==> config.mk <==
export PLATFORM = ihp-sg13g2
export DESIGN_NAME = rx_buffer_manager_flat
export DESIGN_NICKNAME = d
export VERILOG_FILES = /design/src/rtl/rx_buffer_manager_if.sv /design/src/rtl/rx_buffer_manager.sv /design/src/flat_wrapper.sv
export SDC_FILE = /design/constraint.sdc
export NUM_CORES = 1
export LEC_CHECK = 0
export BUFFER_PORTS_ARGS = -buffer_cell sg13g2_buf_2
export CELL_PAD_IN_SITES_DETAIL_PLACEMENT = 0
export CELL_PAD_IN_SITES_GLOBAL_PLACEMENT = 2
export CORE_MARGIN = 35
export CORE_UTILIZATION = 50
export CTS_BUF_LIST = sg13g2_buf_16
export DETAILED_ROUTE_END_ITERATION = 7
export GPL_TIMING_DRIVEN = 0
export PLACE_DENSITY = 0.95
export SYNTH_ARGS = -nofsm -noshare
export SYNTH_HDL_FRONTEND = slang
export SYNTH_SLANG_ARGS = --single-unit
==> constraint.sdc <==
create_clock -name clk -period 4 [get_ports clk]
set_input_delay 0 -clock clk [delete_from_list [all_inputs] [get_ports clk]]
set_output_delay 0 -clock clk [all_outputs]
set_load 0.005 [all_outputs]
==> src/rtl/rx_buffer_manager_if.sv <==
// Bus bundle between the USB RX control unit / host read side and the
// packet-aware byte buffer. The buffer itself is the slave.
interface rx_buffer_manager_if #(
  parameter int ADDR_W = 6
);
  logic              rx_store;
  logic [7:0]        rx_data;
  logic              rx_commit;
  logic              rx_abort;
  logic              flush;
  logic              host_read;
  logic [7:0]        host_data;
  logic              data_available;
  logic [ADDR_W:0]   committed_count;
  logic [ADDR_W:0]   pending_count;
  logic              buffer_full;
  logic              rx_overflow_err;
  logic              rd_underflow_err;
  logic              rx_busy;

  modport slave (
    input  rx_store, rx_data, rx_commit, rx_abort, flush, host_read,
    output host_data, data_available, committed_count, pending_count,
           buffer_full, rx_overflow_err, rd_underflow_err, rx_busy
  );

  modport master (
    output rx_store, rx_data, rx_commit, rx_abort, flush, host_read,
    input  host_data, data_available, committed_count, pending_count,
           buffer_full, rx_overflow_err, rd_underflow_err, rx_busy
  );
endinterface

==> src/rtl/rx_buffer_manager.sv <==
// Packet-aware RX byte buffer: tentative writes, commit/rollback, host reads.
//
// state        | meaning
// -------------+-------------------------------------------------------
// ST_IDLE      | no packet in progress, nothing pending
// ST_RECEIVING | bytes of the current packet are being stored (pending)
// ST_OVERFLOW  | packet hit a full buffer; drop bytes until commit/abort
module rx_buffer_manager #(
  parameter int DEPTH  = 64,
  parameter int ADDR_W = 6
) (
  input  logic                 clk,
  input  logic                 n_rst,
  rx_buffer_manager_if.slave   bus
);

  typedef logic [ADDR_W:0] ptr_t;
  typedef enum logic [1:0] {ST_IDLE, ST_RECEIVING, ST_OVERFLOW} state_t;

  localparam ptr_t PTR_ONE = ptr_t'(1);
  localparam ptr_t DEPTH_P = ptr_t'(DEPTH);

  logic [7:0] mem [DEPTH];

  ptr_t   wptr_q, cptr_q, rptr_q;
  state_t state_q;
  logic   ovf_err_q, und_err_q;

  ptr_t committed, pending, total, wptr_d;
  logic full, avail, store_ok, store_blocked, read_ok;

  // Occupancy from pointer differences; the wrap bit makes full vs empty unambiguous
  always_comb begin
    committed     = cptr_q - rptr_q;
    pending       = wptr_q - cptr_q;
    total         = wptr_q - rptr_q;
    full          = (total == DEPTH_P);
    avail         = (committed != '0);
    // Full check uses pre-edge pointers, so a same-cycle read frees nothing
    store_ok      = bus.rx_store && !full && (state_q != ST_OVERFLOW) && !bus.flush;
    store_blocked = bus.rx_store && full;
    read_ok       = bus.host_read && avail;
    wptr_d        = store_ok ? (wptr_q + PTR_ONE) : wptr_q;
  end

  // Storage array: no reset, written only for accepted bytes
  always_ff @(posedge clk) begin
    if (store_ok) mem[wptr_q[ADDR_W-1:0]] <= bus.rx_data;
  end

  // Packet FSM with pointers and registered error pulses; flush overrides everything
  always_ff @(posedge clk or negedge n_rst) begin
    if (!n_rst) begin
      wptr_q    <= '0;
      cptr_q    <= '0;
      rptr_q    <= '0;
      state_q   <= ST_IDLE;
      ovf_err_q <= 1'b0;
      und_err_q <= 1'b0;
    end else if (bus.flush) begin
      wptr_q    <= '0;
      cptr_q    <= '0;
      rptr_q    <= '0;
      state_q   <= ST_IDLE;
      ovf_err_q <= 1'b0;
      und_err_q <= 1'b0;
    end else begin
      ovf_err_q <= 1'b0;
      und_err_q <= bus.host_read && !avail;
      if (read_ok) rptr_q <= rptr_q + PTR_ONE;
      wptr_q <= wptr_d;
      case (state_q)
        ST_IDLE, ST_RECEIVING: begin
          // Abort wins over commit; a same-cycle stored byte is rolled back with it
          if (bus.rx_abort) begin
            wptr_q  <= cptr_q;
            state_q <= ST_IDLE;
          end else if (bus.rx_commit) begin
            cptr_q  <= wptr_d;
            state_q <= ST_IDLE;
          end else if (store_ok) begin
            state_q <= ST_RECEIVING;
          end else if (store_blocked) begin
            state_q <= ST_OVERFLOW;
          end
        end
        ST_OVERFLOW: begin
          // Whatever ends the packet, a truncated packet is never committed
          if (bus.rx_commit || bus.rx_abort) begin
            wptr_q    <= cptr_q;
            state_q   <= ST_IDLE;
            ovf_err_q <= 1'b1;
          end
        end
        default: state_q <= ST_IDLE;
      endcase
    end
  end

  // First-word fall-through read and status outputs
  always_comb begin
    bus.host_data        = mem[rptr_q[ADDR_W-1:0]];
    bus.data_available   = avail;
    bus.committed_count  = committed;
    bus.pending_count    = pending;
    bus.buffer_full      = full;
    bus.rx_overflow_err  = ovf_err_q;
    bus.rd_underflow_err = und_err_q;
    bus.rx_busy          = (state_q != ST_IDLE);
  end

endmodule

==> src/flat_wrapper.sv <==
// flat-port wrapper written by rule: the top's interface ports become plain ports
module rx_buffer_manager_flat 
#(
  parameter int DEPTH  = 64,
  parameter int ADDR_W = 6
)
  (clk, n_rst, bus_rx_store, bus_rx_data, bus_rx_commit, bus_rx_abort, bus_flush, bus_host_read, bus_host_data, bus_data_available, bus_committed_count, bus_pending_count, bus_buffer_full, bus_rx_overflow_err, bus_rd_underflow_err, bus_rx_busy);
  rx_buffer_manager_if #(.ADDR_W(ADDR_W)) bus_i ();
  input  logic clk;
  input  logic n_rst;
  input wire logic [$bits(bus_i.rx_store)-1:0] bus_rx_store;
  input wire logic [$bits(bus_i.rx_data)-1:0] bus_rx_data;
  input wire logic [$bits(bus_i.rx_commit)-1:0] bus_rx_commit;
  input wire logic [$bits(bus_i.rx_abort)-1:0] bus_rx_abort;
  input wire logic [$bits(bus_i.flush)-1:0] bus_flush;
  input wire logic [$bits(bus_i.host_read)-1:0] bus_host_read;
  output wire logic [$bits(bus_i.host_data)-1:0] bus_host_data;
  output wire logic [$bits(bus_i.data_available)-1:0] bus_data_available;
  output wire logic [$bits(bus_i.committed_count)-1:0] bus_committed_count;
  output wire logic [$bits(bus_i.pending_count)-1:0] bus_pending_count;
  output wire logic [$bits(bus_i.buffer_full)-1:0] bus_buffer_full;
  output wire logic [$bits(bus_i.rx_overflow_err)-1:0] bus_rx_overflow_err;
  output wire logic [$bits(bus_i.rd_underflow_err)-1:0] bus_rd_underflow_err;
  output wire logic [$bits(bus_i.rx_busy)-1:0] bus_rx_busy;
  assign bus_i.rx_store = bus_rx_store;
  assign bus_i.rx_data = bus_rx_data;
  assign bus_i.rx_commit = bus_rx_commit;
  assign bus_i.rx_abort = bus_rx_abort;
  assign bus_i.flush = bus_flush;
  assign bus_i.host_read = bus_host_read;
  assign bus_host_data = bus_i.host_data;
  assign bus_data_available = bus_i.data_available;
  assign bus_committed_count = bus_i.committed_count;
  assign bus_pending_count = bus_i.pending_count;
  assign bus_buffer_full = bus_i.buffer_full;
  assign bus_rx_overflow_err = bus_i.rx_overflow_err;
  assign bus_rd_underflow_err = bus_i.rd_underflow_err;
  assign bus_rx_busy = bus_i.rx_busy;
  rx_buffer_manager #(.DEPTH(DEPTH), .ADDR_W(ADDR_W)) u_core (.clk(clk), .n_rst(n_rst), .bus(bus_i));
endmodule
==> impl_metrics.csv <==
group,metric,value,unit
logic_synthesis,syn_avg_cell_area,26.4,µm²
setup_path,required,4000,ps
setup_path,start_kind,"flop",
setup_path,cpPeakStageDelay,500,ps
grt,grt_max_degree,17,
clock_network,clk_pin_slew,20,ps
logic_synthesis,synth_area_leaders,"dfrbpq_1 56%, mux2_1 20%, mux4_1 13%, buf_2 1.8%, buf_1 1.5%",
sta,rsz0062_at_grt,"no",
drt,drtIter0Drc,833,
die,start_util,50.8,%
sta,holdWs,62.4,ps
sta,period_minus_slack,3700,ps
sta,setup_viol,0,
grt,antenna_found_initial,1,
drt,drt-pass1-iter-count,4,
flow_run,drv_cap,0,
run_status,violations,"max-fanout violations",
place,hpwl,81800,µm
sta,worst_pin_slew,681,ps
sta,finalHoldViolations,0,
pwr,p_clk_share,36.2,%
logic_synthesis,yosysTopAreaCell,"dfrbpq_1",
pwr,p_sw_share,17.2,%
drt,drtAntennaViolNets,0,
drt,vias,16200,
drt,wl,107000,µm
die,io_pins,42,
setup_path,path_cells,"buf_8 > buf_2 > buf_1 > buf_4 > buf_1 > buf_2 > buf_1 > mux4_1 > mux4_1 > mux4_1 > buf_2",
drt,drc,0,
die,core,0.0926,mm²
logic_synthesis,synthCells,1783,
setup_path,critPathMaxFanout,8,
logic_synthesis,yosys_warnings,1,
logic_synthesis,syn_area,0.0470,mm²
grt,grt_pass1_vias,16900,
sta,layout_setup_ws,304,ps
final_layout,fin_nets,2557,
logic_synthesis,seq_area_frac_synth,55.9,%
hold_path,hp-class,"in -> reg",
logic_synthesis,synth_seq_cells,537,
sta,finClkSkew,6.06,ps
clock_network,cts_tree,"done",
grt,grt-ovfl-total,0,
pwr,p_seq_share,53.9,%
logic_synthesis,synth_cell_types,36,
drt,post_drt_wl_per_cell,42.0,µm
logic_synthesis,synthMostInstantiatedCell,"dfrbpq_1",
sta,fin_crit_sh,92.4,%
die,die_area,0.142,mm²
final_layout,drive_gt1_share,10.5,%
grt,grt_pass1_wl,151000,µm
run_status,status,"finished, violations left",
clock_network,htreeDepth,4,
place,portBuffers,29,
clock_network,clock-sinks,537,
pwr,p_leak,2670,nW
die,tap_cells,0,
final_layout,areaGrowthSynthToFinish,20.2,%
pwr,p_per_area,257,mW/mm²
sta,setup-tns-final,0,ps
logic_synthesis,synth_top_area_share,55.9,%
logic_synthesis,synthFlopType,"dfrbpq_1",
sta,drv_fanout,1,
die,die_h,377,µm
pwr,power_switching,2.50,mW
place,gp_congestion,0.495,
pwr,internal_power,12.0,mW
final_layout,utilization,61.1,%
die,die_x,377,µm
die,num_rows,80,
setup_path,crit_slowest_cell,"buf_1",
clock_network,clk_latency,330,ps
clock_network,ctsResizeCount,0,
final_layout,num_antenna_cells,0,
clock_network,numCtsBuffers,85,
clock_network,clockBufferDepth,3,
logic_synthesis,synthTopCellsByCount,"537 x dfrbpq_1, 525 x mux2_1, 156 x mux4_1",
sta,fmax,271,MHz
sta,drv_slew,0,
grt,grt_util_all_layers,9.63,%
pwr,ir_drop,4.02,mV
drt,via_per_inst,6.34,
place,place_ws,637,ps
setup_path,crit_type,"reg -> out",
setup_path,worstSetupEndpointType,"output port",
pwr,combPwrFrac,9.8,%
sta,slew_headroom,72.8,%
setup_path,critPathArrivalTime,3700,ps
clock_network,cts_root_buf,"buf_16",
[critical path, delay by kind of cell, from the launching register on]
kind | cells | cell delay [ps]
buffers and inverters | 8 | 2250
DFF | 1 | 190
muxes | 3 | 920
[timing repair]
action	CTS	global route
endpoints found under the hold margin	21	0
hold buffers	14	0
setup buffers	0	0
[kinds of logic after synthesis]
family,synth area share [%]
compound gates,1.46
xor+xnor,1.14
buf+inv,4.37
flops,55.9
mux,32.9
other cells,0.0154
simple gates,4.20
[state kept, by name, indices dropped and copies added (netlist names)]
name                         flops
u_core.state_q                   2
u_core.bus.rx_overflow_err       1
u_core.rptr_q                    7
u_core.bus.rd_underflow_err      1
u_core.cptr_q                    7
u_core.mem                     512
u_core.wptr_q                    7
[power by group through the flow]
stage | clock [mW] | sequential [mW] | combinational (mW)
floorplan | 0 | 7.84 | 0.945
global route | 5.45 | 7.85 | 1.51
detailed placement | 0 | 7.88 | 1.40
finish | 5.26 | 7.83 | 1.43
CTS | 5.26 | 7.83 | 1.42
global placement | 0 | 7.87 | 1.32
[layout make-up]
type | count | area (µm²)
fill | 4273 | 36100
sequential | 537 | 26300
multi-input combinational | 1019 | 18700
clock buffer | 98 | 4450
tie | 512 | 3720
buffer | 213 | 1970
timing repair buffer | 161 | 1350
inverter | 13 | 92.5
clock inverter | 1 | 5.44
[path summary, 6_finish.rpt]
check	start	endpoint	slack (ps)	cells after the start
max in group asynchronous	n_rst	u_core.cptr_q[2]$_DFFE_PN0P_	3060	5
max	u_core.rptr_q[2]$_DFFE_PN0P_	bus_host_data[3]	300	11
min reg2reg	u_core.mem[33][2]$_DFFE_PP_	u_core.mem[33][2]$_DFFE_PP_	310	1
max reg2reg	u_core.rptr_q[1]$_DFFE_PN0P_	u_core.rptr_q[2]$_DFFE_PN0P_	1340	10
min	bus_rx_data[1]	u_core.mem[33][1]$_DFFE_PP_	60	2
min in group asynchronous	n_rst	u_core.state_q[1]$_DFFE_PN0P_	370	3
[per-stage QoR]
stage          instance area [µm²]  std cells  total power, mW
2_1_floorplan                50800       2294             8.79
3_3_place_gp                 51000       2323             9.19
3_5_place_dp                 51900       2441             9.28
4_1_cts                      56500       2554             14.5
5_1_grt                      56500       2554             14.8
6_report                     56500       2554             14.5
[metal layers]
layer / global-route usage (%) / wire length [µm] / vias to the layer above
Metal2: 22.7 / 55000 / 7766
Metal1: - / - / 8062
Metal4: 0.530 / 3470 / 19
Metal3: 15.9 / 48600 / 353
Metal5: 0.0167 / 221 / -
[cell usage in the layout (no fill, tap or decap), drive strengths merged, types with 4 or more instances in the layout]
cell         count
a22oi            4
dlygate4sd3     14
xnor2           28
tiehi          512
a21oi           28
nand4            5
nor3            30
nand2b          14
and2             7
or3              6
buf            458
mux4           156
a221oi           5
nor2            55
dfrbpq         537
inv             14
nand2           88
o21ai           29
nor2b           19
xor2             9
mux2           525
Power figures use the tool's default switching activity.
